$ cat src/rtl/mcast_branch_seq.sv
// mcast_branch_seq
// Sequential multicast branch generator for an XY-tree router. One head
// descriptor (unicast id or multicast bitmap) is accepted at a time. Its
// destinations are split by output port, and one branch per non-empty port is
// emitted in ascending port-code order under valid/ready flow control.
module mcast_branch_seq #(
  parameter  int MESH_X  = 4,
  parameter  int MESH_Y  = 4,
  parameter  int MY_XPOS = 0,
  parameter  int MY_YPOS = 0,
  localparam int N_NODES = MESH_X * MESH_Y,
  localparam int ID_W    = $clog2(N_NODES)
) (
  input  logic               clk,
  input  logic               rst_n,
  input  logic               in_valid,
  output logic               in_ready,
  input  logic               in_um_type,
  input  logic [ID_W-1:0]    in_uni_dst,
  input  logic [N_NODES-1:0] in_mult_dst,
  output logic               out_valid,
  input  logic               out_ready,
  output logic [2:0]         out_port,
  output logic [N_NODES-1:0] out_dst_mask,
  output logic               out_last,
  output logic               busy,
  output logic               err_pulse
);

  localparam logic [2:0] P_LOCAL = 3'd0;
  localparam logic [2:0] P_EAST  = 3'd1;
  localparam logic [2:0] P_WEST  = 3'd2;
  localparam logic [2:0] P_NORTH = 3'd3;
  localparam logic [2:0] P_SOUTH = 3'd4;

  // Elaboration-time bitmap of every node routed through port p
  // (node id = x*MESH_Y + y).
  function automatic logic [N_NODES-1:0] class_mask(input logic [2:0] p);
    logic [N_NODES-1:0] m;
    int x;
    int y;
    logic [2:0] c;
    m = '0;
    for (int i = 0; i < N_NODES; i++) begin
      x = i / MESH_Y;
      y = i % MESH_Y;
      if (x > MY_XPOS)      c = P_EAST;
      else if (x < MY_XPOS) c = P_WEST;
      else if (y > MY_YPOS) c = P_NORTH;
      else if (y < MY_YPOS) c = P_SOUTH;
      else                  c = P_LOCAL;
      if (c == p) m[i] = 1'b1;
    end
    return m;
  endfunction

  localparam logic [N_NODES-1:0] MASK_LOCAL = class_mask(P_LOCAL);
  localparam logic [N_NODES-1:0] MASK_EAST  = class_mask(P_EAST);
  localparam logic [N_NODES-1:0] MASK_WEST  = class_mask(P_WEST);
  localparam logic [N_NODES-1:0] MASK_NORTH = class_mask(P_NORTH);
  localparam logic [N_NODES-1:0] MASK_SOUTH = class_mask(P_SOUTH);

  // Lowest port code that still has a destination in m.
  function automatic logic [2:0] pick_port(input logic [N_NODES-1:0] m);
    if (|(m & MASK_LOCAL))      return P_LOCAL;
    else if (|(m & MASK_EAST))  return P_EAST;
    else if (|(m & MASK_WEST))  return P_WEST;
    else if (|(m & MASK_NORTH)) return P_NORTH;
    else                        return P_SOUTH;
  endfunction

  function automatic logic [N_NODES-1:0] port_mask(input logic [2:0] p);
    case (p)
      P_LOCAL: return MASK_LOCAL;
      P_EAST:  return MASK_EAST;
      P_WEST:  return MASK_WEST;
      P_NORTH: return MASK_NORTH;
      P_SOUTH: return MASK_SOUTH;
      default: return '0;
    endcase
  endfunction

  typedef enum logic {IDLE, EMIT} state_t;

  state_t             state_q, state_d;
  logic [N_NODES-1:0] rem_q, rem_d;
  logic [2:0]         port_d;
  logic [N_NODES-1:0] dst_d;
  logic               last_d;
  logic               err_d;

  logic               accept;
  logic               handshake;
  logic               uni_in_range;
  logic [N_NODES-1:0] load_mask;
  logic [N_NODES-1:0] rem_after;
  logic [N_NODES-1:0] src_mask;
  logic [2:0]         nxt_port;
  logic [N_NODES-1:0] nxt_dst;
  logic               nxt_last;

  assign in_ready  = (state_q == IDLE);
  assign busy      = (state_q == EMIT);
  assign out_valid = (state_q == EMIT);
  assign accept    = in_valid & in_ready;
  assign handshake = out_valid & out_ready;

  // Decode the incoming descriptor and precompute the next branch to present:
  // from the fresh descriptor in IDLE, from what is left after this branch in EMIT.
  always_comb begin
    uni_in_range = ({1'b0, in_uni_dst} < (ID_W + 1)'(N_NODES));
    load_mask    = '0;
    if (in_um_type)        load_mask = in_mult_dst;
    else if (uni_in_range) load_mask = N_NODES'(1) << in_uni_dst;
    rem_after = rem_q & ~out_dst_mask;
    src_mask  = (state_q == IDLE) ? load_mask : rem_after;
    nxt_port  = pick_port(src_mask);
    nxt_dst   = src_mask & port_mask(nxt_port);
    nxt_last  = ~|(src_mask & ~nxt_dst);
  end

  // State register.
  always_ff @(posedge clk or negedge rst_n) begin
    if (!rst_n) state_q <= IDLE;
    else        state_q <= state_d;
  end

  // Next-state logic: empty descriptors never leave IDLE.
  always_comb begin
    state_d = state_q;
    case (state_q)
      IDLE:    if (accept && |load_mask) state_d = EMIT;
      EMIT:    if (handshake && out_last) state_d = IDLE;
      default: state_d = IDLE;
    endcase
  end

  // Next values of the registered outputs; they only move on accept or handshake,
  // so a stalled branch holds steady.
  always_comb begin
    rem_d  = rem_q;
    port_d = out_port;
    dst_d  = out_dst_mask;
    last_d = out_last;
    err_d  = 1'b0;
    case (state_q)
      IDLE: begin
        if (accept) begin
          if (|load_mask) begin
            rem_d  = load_mask;
            port_d = nxt_port;
            dst_d  = nxt_dst;
            last_d = nxt_last;
          end else begin
            err_d = 1'b1;
          end
        end
      end
      EMIT: begin
        if (handshake) begin
          if (out_last) begin
            rem_d  = '0;
            port_d = P_LOCAL;
            dst_d  = '0;
            last_d = 1'b0;
          end else begin
            rem_d  = rem_after;
            port_d = nxt_port;
            dst_d  = nxt_dst;
            last_d = nxt_last;
          end
        end
      end
      default: ;
    endcase
  end

  // Remaining-mask and branch output registers; reset clears any descriptor in flight.
  always_ff @(posedge clk or negedge rst_n) begin
    if (!rst_n) begin
      rem_q        <= '0;
      out_port     <= P_LOCAL;
      out_dst_mask <= '0;
      out_last     <= 1'b0;
      err_pulse    <= 1'b0;
    end else begin
      rem_q        <= rem_d;
      out_port     <= port_d;
      out_dst_mask <= dst_d;
      out_last     <= last_d;
      err_pulse    <= err_d;
    end
  end

endmodule

$ cat config.mk
export PLATFORM = asap7
export DESIGN_NAME = mcast_branch_seq
export DESIGN_NICKNAME = d
export VERILOG_FILES = /design/src/rtl/mcast_branch_seq.sv
export SDC_FILE = /design/constraint.sdc
export NUM_CORES = 1
export LEC_CHECK = 0
export ABC_AREA = 1
export BUFFER_PORTS_ARGS = -buffer_cell BUFx2_ASAP7_75t_R
export CAP_MARGIN = 25
export CORE_MARGIN = 1
export CORE_UTILIZATION = 35
export CORNER = TC
export CTS_BUF_LIST = BUFx2_ASAP7_75t_R
export CTS_CLUSTER_DIAMETER = 25
export DETAILED_ROUTE_END_ITERATION = 16
export PLACE_DENSITY = 0.58
export SYNTH_ARGS = -nofsm -noshare
export SYNTH_HDL_FRONTEND = slang
export SYNTH_SLANG_ARGS = --single-unit
$ cat constraint.sdc
# times in ps, capacitances in fF
create_clock -name clk -period 460 [get_ports clk]
set_input_delay 23 -clock clk [delete_from_list [all_inputs] [get_ports clk]]
set_output_delay 23 -clock clk [all_outputs]
set_load 1 [all_outputs]
* Yosys cells after proc, flatten, opt, wreduce, memory -nomap -nowiden
Index checks and enable logic that the tools add are counted.
Storage, ports and cells: register bits after elaboration 38, bits of input ports 25, output and inout bits 24, word-level logic and storage cells 61
Operators by class: equal/unequal tests 5, shift-type cells 1, mux-type cells 32, bitwise gates (word level) 8, reduce and logical (&&, ||, !) cells 9
Operators with widths (number):
- $mux 16 | 10
- $pmux 16 s2 | 2
- $and 16x16->16 | 3
- $pmux 16 s3 | 1
- $not 16->16 | 2
- $reduce_or 16->1 | 2
- $mux 3 | 7
- $shl 1x4->16 const A | 1
- $reduce_or 12->1 | 1
- $mux 1 | 9
- $ne 2x1->1 const B | 3
- $pmux 3 s2 | 1
- $pmux 1 s2 | 2
- $eq 3x1->1 const B | 1
- $eq 3x2->1 const B | 1
- $logic_not 3->1 | 1
- $reduce_and 3->1 | 1
- $reduce_or 3->1 | 1
- $and 1x1->1 | 2
- $logic_and 1x1->1 | 2
- $logic_not 1->1 | 1
- $not 1->1 | 1

* Longest topological paths before layout
Gate-level depths: netlist of run 1.
depth after elaboration 17, gate-level depth with buffers 13, depth with buffers taken out 11

* Worst setup path before layout of run 1
No wires, ideal clock.
path type reg2reg, from register state_q (netlist: busy), to register out_dst_mask[1], setup time 25.4 ps, arrival time 299.2 ps, required time 434.6 ps, path slack 135.4 ps, stages on the path, launching flop included 11, buffers on the path 3, clock period less this slack 324.6 ps, cells stage by stage DFFASRHQNx1 > BUFx3 > INVx1 > BUFx3 > BUFx6f > NOR2x1 > NOR2x1 > OAI21x1 > AOI21x1 > NAND2x1 > OAI21x1
Between the ends: longest elaborated chain between the ends 11, elaborated cells on any way between the ends 23, those cells by class eq/ne (5); mux (10); bitwise (4); reduce/logical (4)
Ends and longest elaborated chain:
- start: declaration | RTL line 85 | state_t state_q, state_d;
- start signal: assignment | RTL line 125 | else state_q <= state_d;
- $mux 16 | RTL line 116 | src_mask = (state_q == IDLE) ? load_mask : rem_after;
- $reduce_or 3->1 | RTL line 68 | else if (|(m & MASK_NORTH)) return P_NORTH;
- $mux 3 | RTL line 68
- $mux 3 | RTL line 66 | else if (|(m & MASK_EAST)) return P_EAST;
- $mux 3 | RTL line 65 | if (|(m & MASK_LOCAL)) return P_LOCAL;
- $eq 3x2->1 (tied with other cells) | RTL line 73 | case (p)
- $pmux 16 s3 | RTL line 73
- $and 16x16->16 | RTL line 118 | nxt_dst = src_mask & port_mask(nxt_port);
- $mux 16 (on tied branches) | RTL line 161, 149
- $mux 16 (on tied branches) | RTL line 160, 148
- $pmux 16 s2 | RTL line 146 | case (state_q)
- end signal: assignment | RTL line 189 | out_dst_mask <= dst_d;
- end: declaration | RTL line 24 | output logic [N_NODES-1:0] out_dst_mask,
Parallel ways exist; a longest one is shown, timed or not. The select of a mux whose other input is x is not followed. A chain may end at the register's enable or synchronous reset.

* Final worst setup path of run 1
Ends and elaborated chain as after synthesis.

==> results of run 1 <==
==> area by class of cell <==
type                            instances  area (um2)  area share (%)
Tap cell                               78        2.27            4.90
Multi-Input combinational cell        209        21.6            46.5
Timing Repair Buffer                   56        4.16            8.96
Clock inverter                          3       0.204           0.440
Tie cell                               37        1.62            3.49
Sequential cell                        37        14.0            30.2
Inverter                               47        2.16            4.65
Clock buffer                            5       0.365           0.786
==> sequential cells by signal, indices dropped and copies added, names as in the netlist <==
register      cells
out_dst_mask     16
rem_q            15
out_port          3
busy              1
err_pulse         1
out_last          1
==> per-layer routing <==
metal	vias up	wire length, um	GRT usage, %
M1	1107	-	-
M2	1560	338	15.0
M3	103	425	13.1
M4	37	36	1.41
M5	0	30	1.96
M6	0	0	0
M7	-	0	0
==> worst min-delay path, delay by kind of cell <==
family | cells | cell delay, ps
AO/OA/AOI/OAI | 2 | 24
buffers and inverters | 1 | 15
AND/OR/NAND/NOR | 1 | 19
==> cell families after synthesis <==
family,count (synthesis),synth area share (%)
and+or+nand+nor,126,30.9
AOI/OAI and AO/OA,83,23.5
DFF,37,35.4
other,1,0.110
buffers and inverters,64,10.0
==> per-stage QoR <==
| stage | hold WS, ps | power (W) |
|---|---|---|
| after floorplan | 1.84 | 0.000437 |
| after global placement | 55.8 | 0.000482 |
| after detailed placement | 55.5 | 0.000483 |
| after CTS | 2.92 | 0.000530 |
| after global routing | 2.27 | 0.000550 |
| final | 4.62 | 0.000526 |
==> worst min path at each step <==
stage | end | slack, ps
5_1_grt | busy | 2
2_1_floorplan | busy | 2
6_report | out_dst_mask[0] | 5
3_3_place_gp | busy | 56
3_5_place_dp | busy | 55
4_1_cts | err_pulse | 3
==> power by group <==
part / internal, W / switching [W] / total [W]
Combinational: 0.000116 / 0.000207 / 0.000323
Sequential: 0.000135 / 0.0000204 / 0.000155
Clock: 0.0000133 / 0.0000343 / 0.0000476
Total: 0.000265 / 0.000262 / 0.000526
==> cells in the final DEF (no fill, tap or decap), drive strengths merged <==
cell type and count:
DFFASRHQN 37, BUF 61, NOR3 7, TIEHI 37
AOI21 23, OA21 7, AO21 10, NAND3 4
OR3 9, OAI22 1, OR2 4, AND2 21
NAND2 52, AND5 1, NOR2 22, OAI21 42
INV 50, AND3 6
==> repair_timing <==
action / in CTS / in global routing
hold buffers: 2 / 1
resized for setup: 0 / 0
hold endpoints to repair: 38 / 1
==> reports/results.ini, run 1 <==
[status]
status=complete, no violations

[finish]
final_util_pct=41.6
nFillCells=614
num_antenna_cells=0
stdcell_count=472
layout-drive-gt1-share_pct=27.2
area_growth_pct=17.0
nets=418
fin_area_um2=46.4

[hold_path]
hold_class=in -> reg
holdCritStartpoint=in_mult_dst[0]
holdPathStages=4

[worst_setup_path]
crit_start=busy
end_kind=flip-flop
crit_required_ps=497
path_depth=8
reg2reg_from=busy
setup.worst_path.class=reg -> reg
crit_path_start_kind=flip-flop
r2r_end=out_dst_mask[1]
crit_slowest_cell=DFFASRHQNx1
r2r_setup_slack_ps=121
critPathBufInv=2
path_delay_family=simple AND/OR/NAND/NOR gates
crit_chain=INVx1 > BUFx3 > NOR2x1 > NOR2x1 > OAI21x1 > AOI21x1 > NAND2x1 > OAI21x1
arrival_ps=376
cp_max_fo=18
reg2regPathDepth=8
crit_end=out_dst_mask[1]
slowest_delay_ps=67

[floorplan]
core_area_um2=111
rows=39
ios=49
dieWidth_um=12.6
die_h_um=12.6
start_util_pct=35.6
dieArea_um2=160

[sta]
clock_skew_ps=5.83
maxSlewViolCount=0
hold_violations=0
setup_viol=0
slew_headroom_pct=47.0
rsz0062_at_grt=no
fin_setup_tns_ps=0
fin_crit_sh_pct=73.6
timing.final.ws_setup_ps=121
fmax_mhz=2950
worstMarginPinSlew_ps=170
min_period_ps=339

[synth]
syn_area_um2=39.6
ys_ff_latch=37
synthFlopType=DFFASRHQNx1
yosysMostFrequentCell=NAND2x1
synth_top_area_share_pct=35.4
synth_cell_types=26
ys_async_sr_fraction_pct=100
syn_inst=311
ys_seq_area_share_pct=35.4
synth_top_area_cell=DFFASRHQNx1
yosysWarnings=1
synth_common_cells=47 x NAND2x1, 43 x INVx1, 42 x OAI21x1
synth_area_per_cell_um2=0.127
synth_top_cells_by_area=DFFASRHQNx1 35%, OAI21x1 12%, NAND2x1 10%

[power_and_ir_drop]
power_density_nw_per_um2=11300
leakage_nw=31.7
vdd.ir_drop.worst_mv=4.87

[drt]
first_pass_iters=3
wirelength_um=830
post-route-drc-count=0
ant_nets=0
routed_via_density=5.95
drtIter0Drc=47
wl_per_cell_um=1.76
via_count=2807

[placed_design]
gp_congestion=0.531
numPortBuffers=48
pre_cts_slack_ps=91.9
placed_area_um2=45.6
hpwl_um=646
placed_cells_incl_taps=461

[global_route]
grtUsageTotal_pct=6.44
grt_overflow=0
grt_pass1_vias=2638
grt_pass1_wl_mm=1.31
grt_max_degree=38

[cts]
h-tree-depth=2
cts.sink_count=37
cts.clk_slew.worst_paths_ps=38
cts_buffer_depth=2
cts_tree=done
cts_made_buffers=5
post-cts-setup-buffer-count=0
root_buffer=BUFx2
clkLatencyLatePin_ps=56

[job]
drv_cap=0

Power figures use the tool's default switching activity.
==> run 2: changes to the inputs <==
--- a/config.mk
+++ b/config.mk
@@ -14,7 +14,7 @@
 export CTS_BUF_LIST = BUFx2_ASAP7_75t_R
 export CTS_CLUSTER_DIAMETER = 25
 export DETAILED_ROUTE_END_ITERATION = 16
-export PLACE_DENSITY = 0.58
+export PLACE_DENSITY = 0.6
 export SYNTH_ARGS = -nofsm -noshare
 export SYNTH_HDL_FRONTEND = slang
 export SYNTH_SLANG_ARGS = --single-unit
==> constraint.sdc (replaced) <==
# times in ps, capacitances in fF
create_clock -name clk -period 300 [get_ports clk]
set_input_delay 15 -clock clk [delete_from_list [all_inputs] [get_ports clk]]
set_output_delay 15 -clock clk [all_outputs]
set_load 1 [all_outputs]
==> run 2 against run 1 <==
  * Clock power is 43% higher
  * Die area stayed put
  * Critical path depth stayed put
  * Worst hold slack worse by 4.1 ps
  * Sequential power is 55% higher
  * Register-to-register slack worse by 110 ps
  * Clock skew is 0.56 ps lower
  * Routed wire length is 2.4% higher
  * Count of clock-buffer cells in the layout is 1 higher
  * Largest cell class unchanged
==> reports/results.ini, run 2 (synthesis results as in run 1) <==
[finish]
top_register=out_dst_mask
area_growth_pct=25.5
nets=451
layout_commonest_cell=BUFx2
num_antenna_cells=0
largest_registers=out_dst_mask: 16 flops, rem_q: 15 flops, out_port: 3 flops
largest_reg_flops=16
stdcell_count=504
layout_common_cells=59 x BUFx2, 46 x NAND2x1, 42 x OAI21x1, 40 x INVx1
layout-drive-gt1-share_pct=34.3
fin_area_um2=49.7

[power_and_ir_drop]
combPwrFrac_pct=65.1
leakage_nw=36.3
seq_power_share_pct=27.2
p_clk_share_pct=7.7
power_density_nw_per_um2=17700
p_int_w=0.000463
vdd.ir_drop.worst_mv=7.31
switchingPower_w=0.000418
sw_frac_of_total_pct=47.5

[worst_setup_path]
crit_required_ps=336
crit_path_start_kind=flip-flop
setup.worst_path.class=reg -> reg
cp_max_fo=8
arrival_ps=327
end_kind=flip-flop

[global_route]
grt_pass1_wl_mm=1.37
grtUsageTotal_pct=6.55
grt_pass1_vias=2796
grt_max_degree=38
grt_overflow=0

[sta]
setup_viol=0
rsz0062_at_grt=yes
maxSlewViolCount=0
fin_crit_sh_pct=96.8
min_period_ps=291
fin_setup_tns_ps=0
hold_violations=0
timing.final.ws_setup_ps=9.47
fmax_mhz=3440
clock_skew_ps=5.27
slew_headroom_pct=49.4
worstMarginPinSlew_ps=162

[drt]
post-route-drc-count=0
m4RoutedLength_um=43
first_pass_iters=3
wl_m2_um=351
routed_via_density=5.81
wl_m3_um=427
drtIter0Drc=41
wirelength_um=850
ant_nets=0
wl_per_cell_um=1.69
via_count=2927

[hold_path]
hold_class=in -> async

[placed_design]
placed_area_um2=47.6
gp_congestion=0.559
hpwl_um=673
placed_cells_incl_taps=480
pre_cts_slack_ps=-6.94
numPortBuffers=48

[floorplan]
rows=39
dieWidth_um=12.6
start_util_pct=35.6
dieArea_um2=160
core_area_um2=111
ios=49
die_h_um=12.6

[cts]
h-tree-depth=2
cts.clk_slew.worst_paths_ps=35
cts_made_buffers=5
cts_buffer_depth=2
root_buffer=BUFx2
cts.sink_count=37
cts_tree=done
clkLatencyLatePin_ps=53

[job]
drv_cap=0

[status]
status=complete, no violations

[run 2: cell count changes in the layout (fill, tap and decap cells not counted), sizes merged]
| cell | change |
|---|---|
| BUF | +34 |
| INV | -2 |
[run 2: repair_timing]
action | CTS | global route
setup buffers | 0 | 12
hold endpoints to repair | 39 | 1
hold buffers | 3 | 1
pin swaps | 0 | 2
gates cloned | 0 | 1
gates resized for setup | 3 | 6
endpoints found under the setup margin | 4 | 4
[run 2: power groups by stage]
stage               combinational, W  sequential, W   clock, W
detailed placement          0.000531       0.000243          0
global placement            0.000529       0.000242          0
global route                0.000606       0.000244  0.0000743
CTS                         0.000535       0.000239  0.0000690
finish                      0.000574       0.000240  0.0000681
floorplan                   0.000436       0.000239          0
[run 2: critical path, cell delays in order, from the launching register on]
cell	delay [ps]
DFFASRHQNx1	82
INVx3	28
BUFx6f	25
AND3x1	25
INVx1	8
OA21x2	22
NAND3x1	33
NOR3x1	31
OAI21x1	17
[run 2: layer usage]
layer / global-route usage (%) / vias up / share of wire (%)
M7: 0 / - / 0
M2: 15.4 / 1601 / 41
M1: - / 1172 / -
M6: 0 / 0 / 0
M4: 1.41 / 37 / 5.1
M5: 1.71 / 0 / 3.2
M3: 13.4 / 117 / 50
[run 2: path summary, 6_finish.rpt]
path	startpoint	endpoint	slack [ps]	cells after the start
max	busy	out_port[0]	9	8
max in group asynchronous	rst_n	out_dst_mask[14]	260	2
min	rst_n	out_dst_mask[7]	0.6	2
min reg2reg	out_dst_mask[0]	out_dst_mask[0]	54	1
max reg2reg	busy	out_port[0]	9	8
min in group clk	in_mult_dst[0]	out_dst_mask[0]	16	5
[run 2: layout make-up]
cell class	count	area, um2
Fill cell	640	61.7
Multi-Input combinational cell	209	21.8
Sequential cell	37	14.0
Timing Repair Buffer	89	7.30
Tap cell	78	2.27
Inverter	47	2.22
Tie cell	37	1.62
Clock buffer	6	0.437
Clock inverter	1	0.0583
[run 2: stage by stage]
step	utilization (%)	hold slack [ps]	power, W
after global routing	44.6	4.42	0.000924
after floorplan	-	-6.16	0.000675
after global placement	42.7	49.4	0.000771
final	44.6	0.557	0.000882
after detailed placement	42.7	48.8	0.000774
after CTS	43.4	2.56	0.000842
==> run 3: changes to the inputs <==
--- a/config.mk
+++ b/config.mk
@@ -6,15 +6,18 @@
 export NUM_CORES = 1
 export LEC_CHECK = 0
 export ABC_AREA = 1
+export ABC_CLOCK_PERIOD_IN_PS = 300
 export BUFFER_PORTS_ARGS = -buffer_cell BUFx2_ASAP7_75t_R
 export CAP_MARGIN = 25
+export CELL_PAD_IN_SITES_DETAIL_PLACEMENT = 1
+export CELL_PAD_IN_SITES_GLOBAL_PLACEMENT = 1
 export CORE_MARGIN = 1
 export CORE_UTILIZATION = 35
 export CORNER = TC
-export CTS_BUF_LIST = BUFx2_ASAP7_75t_R
+export CTS_BUF_LIST = BUFx16f_ASAP7_75t_R
 export CTS_CLUSTER_DIAMETER = 25
 export DETAILED_ROUTE_END_ITERATION = 16
-export PLACE_DENSITY = 0.6
+export PLACE_DENSITY = 0.72
 export SYNTH_ARGS = -nofsm -noshare
 export SYNTH_HDL_FRONTEND = slang
 export SYNTH_SLANG_ARGS = --single-unit
==> run 3 against run 2 <==
  * Count of clock-buffer cells in the layout shrank 1
  * Via count shrank 0.89%
  * Sequential share of layout area grew 0.31 points
  * First-iteration DRC count shrank 32%
  * Utilization shrank 0.48 points
  * Critical path type unchanged
  * Critical endpoint is now out_port[1]
==> reports/results.ini, run 3 (synthesis results as in run 1) <==
[worst_setup_path]
slowest_delay_ps=67
setup.worst_path.class=reg -> reg
arrival_ps=324
crit_chain=BUFx6f > OR3x1 > OA21x2 > NAND2x1 > NOR2x1 > NAND2x1 > NOR2x1 > NAND2x2 > OAI21x1
crit_path_start_kind=flip-flop
cp_max_fo=18
end_kind=flip-flop
r2r_setup_slack_ps=9
crit_required_ps=333
crit_slowest_cell=DFFASRHQNx1

[sta]
min_period_ps=291
hold_violations=0
fmax_mhz=3440
timing.final.ws_setup_ps=9.01
maxSlewViolCount=0
fin_crit_sh_pct=97.0
rsz0062_at_grt=no
slew_headroom_pct=47.4
setup_viol=0
worstMarginPinSlew_ps=168
clock_skew_ps=2.41

[finish]
layout_common_cells=48 x BUFx2, 46 x NAND2x1, 42 x OAI21x1, 41 x INVx1
top_register=out_dst_mask
layout_commonest_cell=BUFx2
largest_reg_flops=16
area_growth_pct=24.2
layout-drive-gt1-share_pct=30.7
final_util_pct=44.2
nets=431
fin_area_um2=49.2
largest_registers=out_dst_mask: 16 flops, rem_q: 15 flops, out_port: 3 flops
num_antenna_cells=0

[floorplan]
rows=39
core_area_um2=111
ios=49
dieArea_um2=160
dieWidth_um=12.6
die_h_um=12.6
start_util_pct=35.6

[power_and_ir_drop]
p_int_w=0.000525
sw_frac_of_total_pct=44.7
p_clk_share_pct=18.9
seq_power_share_pct=25.5
switchingPower_w=0.000424
leakage_nw=36.2
power_density_nw_per_um2=19300
combPwrFrac_pct=55.6
vdd.ir_drop.worst_mv=8.30

[cts]
cts.sink_count=37
cts_buffer_depth=2
cts_made_buffers=5
cts_tree=done
cts.clk_slew.worst_paths_ps=10
clkLatencyLatePin_ps=40
root_buffer=BUFx16f
h-tree-depth=2

[placed_design]
pre_cts_slack_ps=-4.01
gp_congestion=0.553
hpwl_um=705
placed_area_um2=47.4
numPortBuffers=48

[hold_path]
hold_class=in -> async

[drt]
ant_nets=0
wl_per_cell_um=1.83
post-route-drc-count=0
first_pass_iters=3
drtIter0Drc=28
via_count=2901
wirelength_um=886
routed_via_density=5.98

[global_route]
grtUsageTotal_pct=7.01
grt_pass1_vias=2957
grt_pass1_wl_mm=1.47
grt_overflow=0
grt_max_degree=38

[job]
drv_cap=0

[status]
status=complete, no violations

## run 3: cell types whose count changed in the layout (fill, tap and decap cells not counted)
cell,before,now
BUFx16f,0,5
BUFx2,59,48
BUFx3,31,17
BUFx6f,5,4
INVx1,40,41
INVx2,5,7
INVx3,2,1
NOR2x1,17,18
NOR2x2,5,4
## run 3: critical path: cells and delay by family (launching register included)
kind,cells,cell delay (ps)
simple gates,6,139
flops,1,67
compound gates,2,38
buf+inv,1,33
## run 3: layer usage
metal	GRT usage (%)	wire (um)	share of wire (%)	vias to the layer above
M4	1.78	49	5.5	39
M6	0	0	0	0
M7	0	0	0	-
M3	14.4	440	50	122
M2	16.3	365	41	1607
M5	1.63	30	3.4	0
M1	-	-	-	1133
## run 3: final cells by class
type                       instances  area [um2]
fill                             770        62.2
multi-input combinational        209        21.8
sequential                        37        14.0
timing repair buffer              69        5.57
tap                               78        2.27
inverter                          47        2.19
tie                               37        1.62
clock buffer                       5        1.60
clock inverter                     3       0.175
## run 3: timing repair
item	in CTS	in global routing
gates resized for setup	0	4
hold buffers	0	0
setup buffers	0	0
hold endpoints to repair	0	0
endpoints found under the setup margin	0	5
## run 3: path summary, 6_finish.rpt
path                                    to  cells past startpoint            start
hold / removal             out_dst_mask[9]                      1            rst_n
max in group asynchronous  out_dst_mask[2]                      1            rst_n
min in group clk                      busy                      3        out_ready
setup / recovery               out_port[1]                      9             busy
hold reg to reg            out_dst_mask[0]                      1  out_dst_mask[0]
setup reg to reg               out_port[1]                      9             busy
## run 3: stage by stage
step | setup TNS, ps | hold WS (ps) | cells | power (W)
final | 0 | 5.28 | 485 | 0.000949
after global routing | 0 | 4.85 | 485 | 0.000989
after CTS | 0 | 5.09 | 485 | 0.000953
after detailed placement | -27.1 | 48.4 | 477 | 0.000772
after global placement | -0.633 | 48.1 | 477 | 0.000765
after floorplan | 0 | -6.16 | 347 | 0.000675
## run 3: power groups by stage
stage	clock network (W)	registers (W)	logic, W
floorplan	0	0.000239	0.000436
global placement	0	0.000242	0.000524
detailed placement	0	0.000243	0.000529
CTS	0.000181	0.000241	0.000531
global route	0.000186	0.000245	0.000558
finish	0.000180	0.000241	0.000528
